`src/rtl/seq_muldiv_unit.sv`:
```
// seq_muldiv_unit: multi-cycle multiply/divide unit for the 8-bit datapath.
// Operands come from the register bank read ports (rd1 -> a, rd2 -> b).
// The result goes back through the bank write port (wd3/wa3/we3).
// The start/busy/done handshake lets the control FSM stall while an operation runs.
//
// Optional build macro SEQ_MULDIV_SIGNED_EN adds the sgn input for two's
// complement operation. Magnitudes are taken when the operands are latched.
// The sign is fixed up combinationally in WB, so latency does not change.
//
// state  | meaning
// -------+---------------------------------------------------------------
// IDLE   | waiting for start; operands, op and dest latched on start
// RUN    | one shift-add / restoring-divide iteration per cycle, WIDTH cycles
// WB     | single write-back cycle: done=1, we3=1 unless dest==0
module seq_muldiv_unit #(
  parameter int WIDTH = 8,
  parameter int AW    = 3
) (
  input  logic             clk,
  input  logic             rst,
`ifdef SEQ_MULDIV_SIGNED_EN
  input  logic             sgn,
`endif
  input  logic             start,
  input  logic [1:0]       op,
  input  logic [WIDTH-1:0] a,
  input  logic [WIDTH-1:0] b,
  input  logic [AW-1:0]    dest,
  output logic             busy,
  output logic             done,
  output logic [WIDTH-1:0] wd3,
  output logic [AW-1:0]    wa3,
  output logic             we3,
  output logic             dz
);

  localparam int CW = $clog2(WIDTH + 1);

  localparam logic [1:0] S_IDLE = 2'd0;
  localparam logic [1:0] S_RUN  = 2'd1;
  localparam logic [1:0] S_WB   = 2'd2;

  logic [1:0]       state_q;
  logic [CW-1:0]    cnt_q;
  // acc_q: upper product half (MUL) or partial remainder (DIV)
  // lo_q:  multiplier shifting out / quotient shifting in
  logic [WIDTH-1:0] acc_q;
  logic [WIDTH-1:0] lo_q;
  logic [WIDTH-1:0] opb_q;
  logic [WIDTH-1:0] araw_q;
  logic [1:0]       op_q;
  logic [AW-1:0]    dest_q;
  logic             dz_pend_q;
  logic [WIDTH-1:0] wd3_q;
  logic [AW-1:0]    wa3_q;
  logic             dz_q;
`ifdef SEQ_MULDIV_SIGNED_EN
  logic             neg_q;
  logic             rneg_q;
  logic             a_neg;
  logic             b_neg;
`endif

  logic [WIDTH-1:0]   a_mag;
  logic [WIDTH-1:0]   b_mag;
  logic [WIDTH:0]     mul_sum;
  logic [WIDTH:0]     div_shift;
  logic               div_ge;
  logic [WIDTH-1:0]   div_rem;
  logic [2*WIDTH-1:0] prod;
  logic [WIDTH-1:0]   quot;
  logic [WIDTH-1:0]   rem;
  logic [WIDTH-1:0]   result;

  // operand magnitudes taken at latch time
  always_comb begin
    a_mag = a;
    b_mag = b;
`ifdef SEQ_MULDIV_SIGNED_EN
    a_neg = sgn & a[WIDTH-1];
    b_neg = sgn & b[WIDTH-1];
    if (a_neg) a_mag = ~a + WIDTH'(1);
    if (b_neg) b_mag = ~b + WIDTH'(1);
`endif
  end

  // single-iteration datapath for both shift-add multiply and restoring divide
  always_comb begin
    mul_sum   = {1'b0, acc_q} + (lo_q[0] ? {1'b0, opb_q} : '0);
    div_shift = {acc_q, lo_q[WIDTH-1]};
    div_ge    = (div_shift >= {1'b0, opb_q});
    div_rem   = WIDTH'(div_shift - {1'b0, opb_q});
  end

  // result selection with sign correction; divide-by-zero overrides the divide results
  always_comb begin
    prod = {acc_q, lo_q};
    quot = lo_q;
    rem  = acc_q;
`ifdef SEQ_MULDIV_SIGNED_EN
    if (neg_q) begin
      prod = ~prod + (2*WIDTH)'(1);
      quot = ~quot + WIDTH'(1);
    end
    if (rneg_q) rem = ~rem + WIDTH'(1);
`endif
    result = '0;
    case (op_q)
      2'b00:   result = prod[WIDTH-1:0];
      2'b01:   result = prod[2*WIDTH-1:WIDTH];
      2'b10:   result = dz_pend_q ? '1 : quot;
      default: result = dz_pend_q ? araw_q : rem;
    endcase
  end

  // control FSM and iteration registers
  always_ff @(posedge clk) begin
    if (!rst) begin
      state_q   <= S_IDLE;
      cnt_q     <= '0;
      acc_q     <= '0;
      lo_q      <= '0;
      opb_q     <= '0;
      araw_q    <= '0;
      op_q      <= '0;
      dest_q    <= '0;
      dz_pend_q <= 1'b0;
`ifdef SEQ_MULDIV_SIGNED_EN
      neg_q     <= 1'b0;
      rneg_q    <= 1'b0;
`endif
    end else begin
      case (state_q)
        S_IDLE: begin
          if (start) begin
            acc_q  <= '0;
            lo_q   <= a_mag;
            opb_q  <= b_mag;
            araw_q <= a;
            op_q   <= op;
            dest_q <= dest;
            cnt_q  <= CW'(WIDTH);
`ifdef SEQ_MULDIV_SIGNED_EN
            neg_q  <= a_neg ^ b_neg;
            rneg_q <= a_neg;
`endif
            if (op[1] && (b == '0)) begin
              dz_pend_q <= 1'b1;
              state_q   <= S_WB;
            end else begin
              dz_pend_q <= 1'b0;
              state_q   <= S_RUN;
            end
          end
        end
        S_RUN: begin
          cnt_q <= cnt_q - CW'(1);
          if (op_q[1]) begin
            acc_q <= div_ge ? div_rem : div_shift[WIDTH-1:0];
            lo_q  <= {lo_q[WIDTH-2:0], div_ge};
          end else begin
            acc_q <= mul_sum[WIDTH:1];
            lo_q  <= {mul_sum[0], lo_q[WIDTH-1:1]};
          end
          if (cnt_q == CW'(1)) state_q <= S_WB;
        end
        S_WB: begin
          state_q <= S_IDLE;
        end
        default: begin
          state_q <= S_IDLE;
        end
      endcase
    end
  end

  // write-back data, address and dz are held after WB
  always_ff @(posedge clk) begin
    if (!rst) begin
      wd3_q <= '0;
      wa3_q <= '0;
      dz_q  <= 1'b0;
    end else if (state_q == S_WB) begin
      wd3_q <= result;
      wa3_q <= dest_q;
      dz_q  <= dz_pend_q;
    end
  end

  // handshake and write-port outputs decoded from state
  always_comb begin
    busy = (state_q == S_RUN) || (state_q == S_WB);
    done = (state_q == S_WB);
    we3  = done && (dest_q != '0);
    wd3  = done ? result : wd3_q;
    wa3  = done ? dest_q : wa3_q;
    dz   = done ? dz_pend_q : dz_q;
  end

endmodule

```
`config.mk`:
```
export PLATFORM = asap7
export DESIGN_NAME = seq_muldiv_unit
export DESIGN_NICKNAME = d
export VERILOG_FILES = /design/src/rtl/seq_muldiv_unit.sv
export SDC_FILE = /design/constraint.sdc
export NUM_CORES = 1
export LEC_CHECK = 0
export BUFFER_PORTS_ARGS = -buffer_cell BUFx2_ASAP7_75t_R
export CORE_UTILIZATION = 55
export CORNER = BC
export CTS_CLUSTER_DIAMETER = 30
export DETAILED_ROUTE_END_ITERATION = 16
export PLACE_DENSITY = 0.8
export SKIP_LAST_GASP = 1
export SLEW_MARGIN = 10
export SYNTH_ARGS = -nofsm -noshare
export SYNTH_HDL_FRONTEND = slang
export SYNTH_SLANG_ARGS = --single-unit
```
`constraint.sdc`:
```
# times in ps, capacitances in fF
create_clock -name clk -period 750 [get_ports clk]
set_input_delay 187.5 -clock clk [delete_from_list [all_inputs] [get_ports clk]]
set_output_delay 187.5 -clock clk [all_outputs]
set_load 1 [all_outputs]
```
Word-level counts from Yosys, hierarchy flattened
Index checks and enable logic that the tools add are counted.
{"block": "word_totals", "in_bits": 24, "ram_bits": 0, "latch_bits": 0, "rom_bits": 0, "mem_count": 0, "regBits": 56, "out_inout_bits": 15}
{"block": "classes", "reduce_logical": 11, "addsub": 3, "bitwise_logic": 0, "mux": 21, "n_eq_ne": 7, "n_shift": 0, "magnitude_cmp": 1, "div": 0, "n_mul": 0}
{"operator": "8-bit two-way mux", "count": 9}
{"operator": "8-bit one-hot mux with 2 select lines", "count": 2}
{"operator": "8-bit one-hot mux with 3 select lines", "count": 1}
{"operator": "8-bit by 8-bit adder with 9-bit output", "count": 1}
{"operator": "9-bit by 8-bit greater-or-equal comparator with 1-bit output", "count": 1}
{"operator": "8-bit logical NOT", "count": 1}
{"operator": "4-bit one-hot mux with 2 select lines", "count": 1}
{"operator": "8-bit subtractor", "count": 1}
{"operator": "2-bit two-way mux", "count": 3}
{"operator": "2-bit AND reduction", "count": 3}
{"operator": "2-bit by 1-bit == test with 1-bit output, second input constant", "count": 2}
{"operator": "2-bit == test, second input constant", "count": 2}
{"operator": "4-bit by 1-bit == test with 1-bit output, second input constant", "count": 1}
{"operator": "2-bit logical NOT", "count": 2}
{"operator": "4-bit two-way mux", "count": 1}
{"operator": "2-bit inequality test, second input constant", "count": 2}
{"operator": "2-bit one-hot mux with 2 select lines", "count": 1}
{"operator": "4-bit by 1-bit subtractor with 4-bit output, second input constant", "count": 1}
{"operator": "3-bit two-way mux", "count": 1}
{"operator": "3-bit nonzero test", "count": 1}
{"operator": "1-bit logical AND", "count": 2}
{"operator": "1-bit two-way mux", "count": 2}
{"operator": "2-bit nonzero test", "count": 1}
{"operator": "1-bit logical OR", "count": 1}

Depth between registers and ports, before layout
Gate-level depths: netlist (run 1).
{"block": "logic_depth", "ltp_word": 5, "mapped_depth": 12}

Least setup slack after synthesis (run 1)
No wires, ideal clock.
{"block": "synth_path", "path_type": "register to output", "start": "reg state_q[1]", "end": "out wd3[0]", "stages_incl_launch_ff": 6, "t_arrival_ps": 159.6, "setup_slack_ps": 402.9, "path_buffers": 1, "path_cell_list": "DFFHQNx1 -> INVx1 -> NAND2x1 -> BUFx2 -> INVx2 -> OAI21x1"}
{"block": "synth_between", "elab_chain_cells": 2}
{"item": "start: declaration", "line_no": "43", "source": "logic [1:0] state_q;"}
{"item": "start signal: assignment", "line_no": "119", "source": "state_q <= S_IDLE;"}
{"item": "start signal: assignment", "line_no": "149", "source": "state_q <= S_WB;"}
{"item": "start signal: assignment", "line_no": "152", "source": "state_q <= S_RUN;"}
{"item": "2-bit == test", "line_no": "193", "source": "done = (state_q == S_WB);"}
{"item": "via done", "line_no": "30", "source": "output logic done,"}
{"item": "8-bit two-way mux"}
{"item": "end: declaration", "line_no": "31", "source": "output logic [WIDTH-1:0] wd3,"}
The timed path passes the listed nets, and every way through them passes these cells.

Final worst setup path (run 1)
{"block": "layout_path", "start": "reg op_q[1]", "end": "out wd3[0]"}
{"block": "layout_between", "elab_chain_cells": 3, "elab_cells_between_ends": 5}
{"item": "start: declaration", "line_no": "51", "source": "logic [1:0] op_q;"}
{"item": "start signal: assignment", "line_no": "140", "source": "op_q <= op;"}
{"item": "2-bit == test, or another cell as far along", "line_no": "108", "source": "case (op_q)"}
{"item": "8-bit one-hot mux with 3 select lines *", "line_no": "108"}
{"item": "8-bit two-way mux *"}
Mark *: on every way between the ends. The rest lies on a longest branch, timed or not.

==> run_results.csv, run 1 <==
group,metric,value,unit
critical_path,cp-end-kind,"output pin",
critical_path,wp_buf_inv,1,
run_status,run_status,"finished, final reports clean",
detailed_routing,ant_nets,0,
synthesis,ys_dominant_reg_cell,"DFFHQNx1_ASAP7_75t_R",
min_path,hp-class,"reg2reg",
detailed_routing,detailedRoute.firstPassIterationCount,4,
final_layout,stdcell_count,530,
place,dpl-instance-area,58.3,µm²
synthesis,syn_area_per_cell,0.127,µm²
detailed_routing,drcViolationCount,0,
synthesis,async_flop_share,0,%
die,die_width,12.1,µm
critical_path,reg2reg_from,"lo_q[0]",
die,floorplan.initialDensity,56.2,%
cts,postCtsSetupRepairBufs,0,
final_layout,area_delta_synth_final,5.92,%
power,power.density_cell_area,5830,nW/µm²
cts,clk_buf_depth,2,
synthesis,synthCells,442,
timing,slew_violations,0,
critical_path,worst_path_required_time,563,ps
cts,cts.sink_count,56,
cts,clk_pin_slew,43,ps
die,core,100,µm²
critical_path,worstRegToRegCells,10,
critical_path,crit_path_start_kind,"register",
timing,setup_slack,244,ps
critical_path,cp_slowest_cell,"DFFHQNx1_ASAP7_75t_R",
timing,fin_worst_hold_slack,47.4,ps
timing,actual_slew_at_the_worst_max_slew_pin,191,ps
final_layout,postLayoutCellArea,59.7,µm²
synthesis,yosysSeqAreaShare,29.0,%
cts,tritoncts,"done",
detailed_routing,routed-via-count,4061,
timing,final.min_clock_period,506,ps
min_path,worst_hold_startpoint,"wd3_q[3]",
place,dpl.cell_count,522,
critical_path,cell_chain_of_the_critical_path,"NOR2x1 > NOR2x1 > AO221x1 > AO21x1 > OAI21x1 > BUFx2",
timing,timing_hold_violations_final,0,
critical_path,critical_path.top_delay_family,"flip-flops",
job,max_cap_violations,0,
cts,insertion_delay,47,ps
detailed_routing,routedWlPerCell,2.01,µm
power,power.static_leakage,0.0389,µW
detailed_routing,detail_route.vias_per_cell,7.66,
global_routing,groute.usage.overall,8.75,%
critical_path,critical_path.reg2reg.endpoint,"acc_q[5]",
detailed_routing,dr_wl_m4,98,µm
global_routing,vias_in_the_first_global_route,3734,
critical_path,critical_path_arrival,318,ps
cts,cts.repair.resized,0,
final_layout,layout-drive-gt1-share,40.4,%
place,routabilityCongestion,0.558,
critical_path,crit_top_cell,"NOR2x1_ASAP7_75t_R",
timing,max_slew_margin,40.4,%
critical_path,slowest_delay,110,ps
timing,clock.fmax,1.98,GHz
cts,root_buffer,"BUFx2_ASAP7_75t_R",
synthesis,syn-cell-area,56.4,µm²
detailed_routing,detail_route.wirelength.m2,412,µm
timing,tns,0,ps
detailed_routing,wl_m3,531,µm
critical_path,r2r_slack,435,ps
detailed_routing,route.final.wire_length,1060,µm
die,fp-row-count,37,
power,vdd_ir_drop_max,2490,µV
synthesis,synth_fp_nets,469,
global_routing,grt_start_max_net_pins,57,
cts,hold_buffers,0,
timing,finalCritPeriodShare,67.4,%
synthesis,ys_ff_latch,56,
die,pin_count,39,
synthesis,yosysWarnings,1,
detailed_routing,drc_marker_count_from_the_first_detailed_route_iteration,160,
synthesis,synth.distinct_cells,41,
global_routing,grt_first_pass_wirelength,1720,µm
final_layout,fill_cells,531,
min_path,hold_path_end,"wd3_q[3]",
timing,rsz0062_at_grt,"false",
min_path,hold_path_depth,2,
place,place_ws,303,ps
place,hpwlAfterDp,795,µm
critical_path,path_class,"reg2out",
timing,timing.clock.skew,4.93,ps
final_layout,final_net_count,482,
die,dieHeight,12.1,µm
cts,cts.htree.levels,2,
global_routing,globalRoute.totalOverflow,0,
cts,tritoncts.num_buffers,5,
die,die_outline_area,147,µm²
place,port_buffers,38,
final_layout,number_of_antenna_repair_diodes,0,
critical_path,crit_fanout,26,
timing,timing.final.setup_violations,0,
[layer usage]
layer	part of all wire (%)	global-route usage, %	vias to the layer above
M1	-	-	1571
M3	50	18.5	261
M6	0	0	0
M2	39	20.3	2203
M4	9.2	1.99	26
M7	0	0	-
M5	2.0	1.50	0
[synthesized netlist by cell type (all sizes together) (4+ instances only)]
cell type  count  area share (%)
AO21          34             5.3
OR2           13             2.0
AND4           4            0.72
NAND2         43             6.7
MAJ            6             1.4
OA211         38             7.9
BUF           32             5.3
INV           31             2.5
OAI21         15             3.1
OAI22          4             1.0
AO221         15             4.0
AO32           8             1.7
OA21          16             2.9
OR3           12             1.9
XNOR2         21             6.1
NOR2          17             2.6
AOI21          6             1.2
XOR2           4             1.1
AND2          33             5.2
AND3          14             2.2
DFFHQN        56              29
[report_power, final]
part           switching (µW)  internal [µW]  total (µW)
Clock                    42.2           47.2        89.4
Sequential               18.5            127         145
Combinational            51.1           62.3         113
Total                     112            236         348
[worst min-delay path, cell delays in order (launching register included)]
cell                  delay (ps)
DFFHQNx1_ASAP7_75t_R          43
OAI21x1_ASAP7_75t_R            7
AND2x2_ASAP7_75t_R            13
[area by class of cell]
type                    instances  area [µm²]  share of cell area (%)
repair buffers                 38        2.77                    4.64
multi-input cells             323        35.6                    59.7
clock buffers                   7        1.24                    2.08
well taps                      74        2.16                    3.62
inverters                      31        1.43                    2.39
clock inverters                 1       0.146                   0.244
flip-flops and latches         56        16.3                    27.4
[cells by family (layout without fill, tap and decap cells)]
logic type      Yosys count  in the layout  share of synthesized area [%]
buf+inv                  63             77                           7.81
flops                    56             56                           29.0
compound gates          150            150                           31.6
simple gates            139            139                           21.9
xor+xnor                 25             25                           7.27
fa+ha+maj                 9              9                           2.48
[placed cells by master (no fill, tap or decap), types with 4 or more instances in the layout]
| master | count |
|---|---|
| AND2x2_ASAP7_75t_R | 32 |
| AND3x1_ASAP7_75t_R | 14 |
| AND4x1_ASAP7_75t_R | 4 |
| AO21x1_ASAP7_75t_R | 33 |
| AO221x1_ASAP7_75t_R | 12 |
| AO32x1_ASAP7_75t_R | 8 |
| AOI21x1_ASAP7_75t_R | 6 |
| BUFx2_ASAP7_75t_R | 43 |
| DFFHQNx1_ASAP7_75t_R | 56 |
| INVx1_ASAP7_75t_R | 28 |
| MAJx2_ASAP7_75t_R | 6 |
| NAND2x1_ASAP7_75t_R | 43 |
| NOR2x1_ASAP7_75t_R | 17 |
| OA211x2_ASAP7_75t_R | 38 |
| OA21x2_ASAP7_75t_R | 16 |
| OAI21x1_ASAP7_75t_R | 15 |
| OAI22x1_ASAP7_75t_R | 4 |
| OR2x2_ASAP7_75t_R | 13 |
| OR3x1_ASAP7_75t_R | 11 |
| XNOR2x1_ASAP7_75t_R | 6 |
| XNOR2x2_ASAP7_75t_R | 15 |
| XOR2x2_ASAP7_75t_R | 4 |
[stage by stage]
stage | util, % | power, µW
3_3_place_gp | 58.1 | 260
6_report | 59.5 | 348
2_1_floorplan | - | 251
5_1_grt | 59.5 | 357
3_5_place_dp | 58.1 | 261
4_1_cts | 59.5 | 347
[sequential cells by signal, summed over array words and instances, names as in the netlist]
register,cells
acc_q,8
araw_q,8
cnt_q,4
dest_q,3
dz_pend_q,1
dz_q,1
lo_q,8
op_q,2
opb_q,8
state_q,2
wa3_q,3
wd3_q,8
[how the worst max path moves through the flow]
stage | startpoint | to | slack (ps) | cells past startpoint
2_1_floorplan | state_q[1] | wd3[0] | 403 | 5
3_3_place_gp | op_q[1] | wd3[0] | 308 | 6
3_5_place_dp | op_q[1] | wd3[0] | 303 | 6
4_1_cts | op_q[1] | wd3[0] | 246 | 6
5_1_grt | op_q[1] | wd3[0] | 231 | 6
6_report | op_q[1] | wd3[0] | 244 | 6
(Power assumes the default switching activity.)
==> run 2, diff against run 1 <==
--- a/config.mk
+++ b/config.mk
@@ -5,6 +5,7 @@
 export SDC_FILE = /design/constraint.sdc
 export NUM_CORES = 1
 export LEC_CHECK = 0
+export ABC_AREA = 1
 export BUFFER_PORTS_ARGS = -buffer_cell BUFx2_ASAP7_75t_R
 export CORE_UTILIZATION = 55
 export CORNER = BC
==> constraint.sdc (replaced) <==
# times in ps, capacitances in fF
create_clock -name clk -period 470 [get_ports clk]
set_input_delay 117.5 -clock clk [delete_from_list [all_inputs] [get_ports clk]]
set_output_delay 117.5 -clock clk [all_outputs]
set_load 1 [all_outputs]
==> run 2 against run 1 <==
Clock power rose by 7.5%. Critical path depth increased by 2. Via count is 9.2% higher. Die area increased by 6.3%. Design area increased by 8.2%. Sequential power rose by 54%. Global-route usage grew 1.1 points. Setup slack got worse by 180 ps. Sequential share of layout area fell by 2.1 points. Clock skew up 0.85 ps. Combinational power increased by 75%. Critical endpoint is now wd3[4]. Largest power group unchanged. Highest routed layer unchanged.
==> run_results.csv, run 2 <==
group,metric,value,unit
cts,clk_buf_depth,2,
synthesis,syn_area_per_cell,0.116,µm²
die,dieHeight,12.5,µm
timing,timing.final.setup_violations,0,
global_routing,grt_start_max_net_pins,38,
timing,clock.fmax,2.45,GHz
place,routabilityCongestion,0.587,
global_routing,grt_first_pass_wirelength,1960,µm
cts,tritoncts.num_buffers,5,
cts,insertion_delay,46,ps
critical_path,crit_path_start_kind,"register",
detailed_routing,routed-via-count,4434,
die,fp-row-count,38,
run_status,run_status,"finished, final reports clean",
final_layout,final_net_count,571,
place,hpwlAfterDp,941,µm
cts,root_buffer,"BUFx2_ASAP7_75t_R",
power,power.density_cell_area,8020,nW/µm²
cts,cts.sink_count,56,
power,vdd_ir_drop_max,2630,µV
synthesis,yosysSeqAreaShare,26.9,%
detailed_routing,drcViolationCount,0,
die,die_width,12.5,µm
critical_path,path_class,"reg2out",
final_layout,number_of_antenna_repair_diodes,0,
detailed_routing,drc_marker_count_from_the_first_detailed_route_iteration,77,
timing,rsz0062_at_grt,"false",
die,die_outline_area,156,µm²
timing,actual_slew_at_the_worst_max_slew_pin,135,ps
min_path,hp-class,"reg2reg",
cts,hold_buffers,0,
detailed_routing,detail_route.wirelength.m2,451,µm
detailed_routing,ant_nets,0,
cts,postCtsSetupRepairBufs,0,
global_routing,groute.usage.overall,9.81,%
global_routing,vias_in_the_first_global_route,4206,
synthesis,synth_top_cells_by_count,"INVx1_ASAP7_75t_R (71), DFFHQNx1_ASAP7_75t_R (56), NAND2x1_ASAP7_75t_R (51), NOR2x1_ASAP7_75t_R (51), OA21x2_ASAP7_75t_R (50)",
detailed_routing,wl_m3,600,µm
job,max_cap_violations,0,
synthesis,syn-cell-area,60.6,µm²
cts,cts.htree.levels,2,
die,core,107,µm²
cts,clk_pin_slew,39,ps
critical_path,critical_path_arrival,291,ps
timing,timing_hold_violations_final,0,
timing,max_slew_margin,57.8,%
final_layout,multi_input_area,38.3,µm²
timing,setup_slack,61.7,ps
detailed_routing,dr_wl_m4,120,µm
synthesis,yosysWarnings,1,
final_layout,area_delta_synth_final,6.47,%
detailed_routing,detail_route.vias_per_cell,7.14,
place,place_ws,121,ps
final_layout,layout-drive-gt1-share,28.1,%
final_layout,register_area,16.3,µm²
cts,tritoncts,"done",
synthesis,ys_top_cells_by_area,"DFFHQNx1_ASAP7_75t_R (27%), OA21x2_ASAP7_75t_R (8.4%), AOI21x1_ASAP7_75t_R (7.7%)",
synthesis,synthDominantCellAreaShare,26.9,%
timing,finalCritPeriodShare,86.9,%
detailed_routing,routed.top_layer,"M5",
power,power.static_leakage,0.0401,µW
timing,slew_violations,0,
timing,timing.clock.skew,5.78,ps
final_layout,mostFrequentLayoutCells,"INVx1_ASAP7_75t_R (71), DFFHQNx1_ASAP7_75t_R (56), NAND2x1_ASAP7_75t_R (51), NOR2x1_ASAP7_75t_R (51), OA21x2_ASAP7_75t_R (50)",
detailed_routing,route.final.wire_length,1190,µm
synthesis,ys_ff_latch,56,
critical_path,cp-end-kind,"output pin",
synthesis,async_flop_share,0,%
detailed_routing,routedWlPerCell,1.92,µm
timing,fin_worst_hold_slack,38.6,ps
global_routing,globalRoute.totalOverflow,0,
timing,tns,0,ps
synthesis,synthCells,524,
place,port_buffers,38,
die,floorplan.initialDensity,56.7,%
final_layout,final_common_cell,"INVx1_ASAP7_75t_R",
timing,final.min_clock_period,408,ps
detailed_routing,detailedRoute.firstPassIterationCount,4,
synthesis,synth_top_cell_by_area,"DFFHQNx1_ASAP7_75t_R",
cts,cts.repair.resized,0,
synthesis,synth_fp_nets,551,
die,pin_count,39,
synthesis,synthMostInstantiatedCell,"INVx1_ASAP7_75t_R",
final_layout,fill_cells,589,
synthesis,synth.distinct_cells,34,
critical_path,worst_path_required_time,353,ps
synthesis,ys_dominant_reg_cell,"DFFHQNx1_ASAP7_75t_R",
critical_path,crit_fanout,18,
-- run 2: cell count changes after synthesis, sizes merged, moves of 12 or more --
| cell | delta |
|---|---|
| OR2 | -12 |
| OA21 | +34 |
| XNOR2 | -18 |
| AO221 | -15 |
| INV | +45 |
| XOR2 | +13 |
| OA211 | -31 |
| OAI21 | +19 |
| AND2 | -15 |
| NOR2 | +37 |
| AOI21 | +34 |
-- run 2: stage by stage --
step           utilization [%]  std cells  cell area (µm²)  power, µW
3_5_place_dp              59.4        613             63.6        427
3_3_place_gp              59.4        613             63.6        425
4_1_cts                   60.4        621             64.6        517
5_1_grt                   60.4        621             64.6        533
6_report                  60.4        621             64.6        518
2_1_floorplan                -        524             60.6        404
-- run 2: report_power, final --
| part | switching [µW] | total [µW] | internal [µW] |
|---|---|---|---|
| Sequential | 23.2 | 224 | 200 |
| Clock | 61.7 | 96.1 | 34.4 |
| Combinational | 113 | 198 | 84.7 |
| Total | 198 | 518 | 320 |
-- run 2: path summary, 6_finish.rpt --
path	start	to	slack, ps	cells after the start
worst max-delay path	state_q[0]	wd3[4]	62	8
worst min-delay path	araw_q[3]	araw_q[3]	39	1
worst max register to register	lo_q[0]	acc_q[5]	184	12
worst min register to register	araw_q[3]	araw_q[3]	39	1
-- run 2: cell type report --
class,count,area share (%)
well taps,76,3.43
clock inverters,1,0.497
clock buffers,7,1.04
inverters,76,5.28
flip-flops and latches,56,25.3
multi-input cells,361,59.3
repair buffers,44,5.10
-- run 2: cell families (layout without fill, tap and decap cells) --
kind of cell	Yosys count	after routing	synth area share, %
and+or+nand+nor	146	146	22.2
buffers and inverters	107	128	9.88
DFF	56	56	26.9
AOI/OAI and AO/OA	192	192	34.6
adders and majority gates	3	3	1.01
xor gates and xnor gates	20	20	5.36
-- run 2: worst max-delay path, stage by stage, from the launching register on --
cell                  delay (ps)
DFFHQNx1_ASAP7_75t_R          81
INVx1_ASAP7_75t_R             25
NOR2x1_ASAP7_75t_R            11
BUFx3_ASAP7_75t_R             27
INVx1_ASAP7_75t_R             29
AO21x1_ASAP7_75t_R            22
AO21x1_ASAP7_75t_R            18
OA21x2_ASAP7_75t_R            15
BUFx2_ASAP7_75t_R             14
-- run 2: metal layers --
layer	up-vias	global-route usage [%]
M7	-	0
M6	0	0
M5	0	1.62
M4	22	2.67
M3	241	20.6
M2	2423	22.5
M1	1748	-
==> run 3, diff against run 2 <==
--- a/config.mk
+++ b/config.mk
@@ -6,7 +6,7 @@
 export NUM_CORES = 1
 export LEC_CHECK = 0
 export ABC_AREA = 1
-export BUFFER_PORTS_ARGS = -buffer_cell BUFx2_ASAP7_75t_R
+export BUFFER_PORTS_ARGS = -buffer_cell BUFx3_ASAP7_75t_R
 export CORE_UTILIZATION = 55
 export CORNER = BC
 export CTS_CLUSTER_DIAMETER = 30
==> run 3 against run 2 <==
Via count fell by 2.8%. Hold slack got worse by 0.085 ps. Design area rose by 0.59%. Maximum frequency rose by 1.5%. Combinational power barely moved. Critical path type unchanged. Critical endpoint unchanged.
==> run_results.csv, run 3 (synthesis gave the netlist of run 2 again) <==
group,metric,value,unit
final_layout,final_common_cell,"INVx1_ASAP7_75t_R",
die,floorplan.initialDensity,56.7,%
final_layout,number_of_antenna_repair_diodes,0,
place,hpwlAfterDp,927,µm
timing,timing_hold_violations_final,0,
global_routing,grt_first_pass_wirelength,1930,µm
final_layout,area_delta_synth_final,7.09,%
power,power.static_leakage,0.0410,µW
die,core,107,µm²
final_layout,fill_cells,584,
cts,insertion_delay,46,ps
detailed_routing,routed-via-count,4312,
job,max_cap_violations,0,
timing,finalCritPeriodShare,85.6,%
global_routing,vias_in_the_first_global_route,4168,
final_layout,mostFrequentLayoutCells,"INVx1_ASAP7_75t_R (71), DFFHQNx1_ASAP7_75t_R (56), NAND2x1_ASAP7_75t_R (51), NOR2x1_ASAP7_75t_R (51), OA21x2_ASAP7_75t_R (50)",
timing,timing.final.setup_violations,0,
cts,cts.repair.resized,0,
cts,root_buffer,"BUFx2_ASAP7_75t_R",
critical_path,crit_fanout,18,
place,routabilityCongestion,0.576,
critical_path,critical_path_arrival,285,ps
die,die_width,12.5,µm
final_layout,layout-drive-gt1-share,27.8,%
timing,fin_worst_hold_slack,38.5,ps
timing,max_slew_margin,41.7,%
detailed_routing,detail_route.vias_per_cell,6.97,
timing,clock.fmax,2.48,GHz
cts,tritoncts,"done",
timing,tns,0,ps
timing,actual_slew_at_the_worst_max_slew_pin,187,ps
power,power.density_cell_area,8010,nW/µm²
cts,hold_buffers,0,
critical_path,path_class,"reg2out",
cts,cts.sink_count,56,
cts,cts.htree.levels,2,
timing,timing.clock.skew,6.13,ps
die,dieHeight,12.5,µm
final_layout,stdcell_count,619,
timing,final.min_clock_period,402,ps
cts,clk_buf_depth,2,
detailed_routing,ant_nets,0,
timing,rsz0062_at_grt,"false",
global_routing,groute.usage.overall,9.68,%
cts,postCtsSetupRepairBufs,0,
min_path,hp-class,"reg2reg",
global_routing,grt_start_max_net_pins,38,
detailed_routing,routedWlPerCell,1.89,µm
detailed_routing,route.final.wire_length,1170,µm
global_routing,globalRoute.totalOverflow,0,
timing,slew_violations,0,
critical_path,cp-end-kind,"output pin",
critical_path,worst_path_required_time,353,ps
place,port_buffers,38,
die,fp-row-count,38,
power,vdd_ir_drop_max,2470,µV
detailed_routing,drc_marker_count_from_the_first_detailed_route_iteration,95,
detailed_routing,drcViolationCount,0,
final_layout,final_net_count,569,
die,pin_count,39,
place,dpl.cell_count,611,
run_status,run_status,"finished, final reports clean",
detailed_routing,detailedRoute.firstPassIterationCount,4,
cts,tritoncts.num_buffers,5,
die,die_outline_area,156,µm²
critical_path,crit_path_start_kind,"register",
cts,clk_pin_slew,38,ps
==> run 3: power by group <==
group	switching [µW]	internal [µW]
Sequential	23.1	200
Clock	61.7	34.4
Combinational	113	87.4
==> run 3: worst max-delay path: stages (launching register included) <==
cell,delay [ps]
DFFHQNx1_ASAP7_75t_R,81
INVx1_ASAP7_75t_R,23
NOR2x1_ASAP7_75t_R,10
BUFx3_ASAP7_75t_R,27
INVx1_ASAP7_75t_R,28
AO21x1_ASAP7_75t_R,22
AO21x1_ASAP7_75t_R,17
OA21x2_ASAP7_75t_R,15
BUFx3_ASAP7_75t_R,13
==> run 3: area by class of cell <==
class,count,area [µm²],area share (%)
multi-input combinational,361,38.3,59.0
sequential,56,16.3,25.1
clock inverter,1,0.321,0.494
timing repair buffer,42,3.67,5.66
inverter,76,3.41,5.25
clock buffer,7,0.671,1.03
tap,76,2.22,3.41
==> run 3: routing by layer <==
metal | GRT usage, % | vias to the layer above | share of wire, % | routed length [µm]
M7 | 0 | - | 0 | 0
M6 | 0 | 0 | 0 | 0
M5 | 1.98 | 0 | 2.3 | 27
M4 | 2.51 | 27 | 9.5 | 112
M3 | 20.0 | 237 | 50 | 590
M2 | 22.4 | 2304 | 38 | 442
M1 | - | 1744 | - | -
==> run 3: final timing paths <==
path         slack (ps)         to  cells past startpoint        from
max                  68     wd3[4]                      8  state_q[0]
min                  39  araw_q[3]                      1   araw_q[3]
max reg2reg         187   acc_q[2]                      9     lo_q[0]
min reg2reg          39  araw_q[3]                      1   araw_q[3]
==> run 3: metrics by stage <==
step	instance area, µm²	utilization (%)	setup slack, ps	power (µW)
2_1_floorplan	60.6	-	198	404
3_3_place_gp	63.9	59.8	128	427
3_5_place_dp	63.9	59.8	125	429
4_1_cts	64.9	60.7	69.4	519
5_1_grt	64.9	60.7	53.2	534
6_report	64.9	60.7	67.5	520
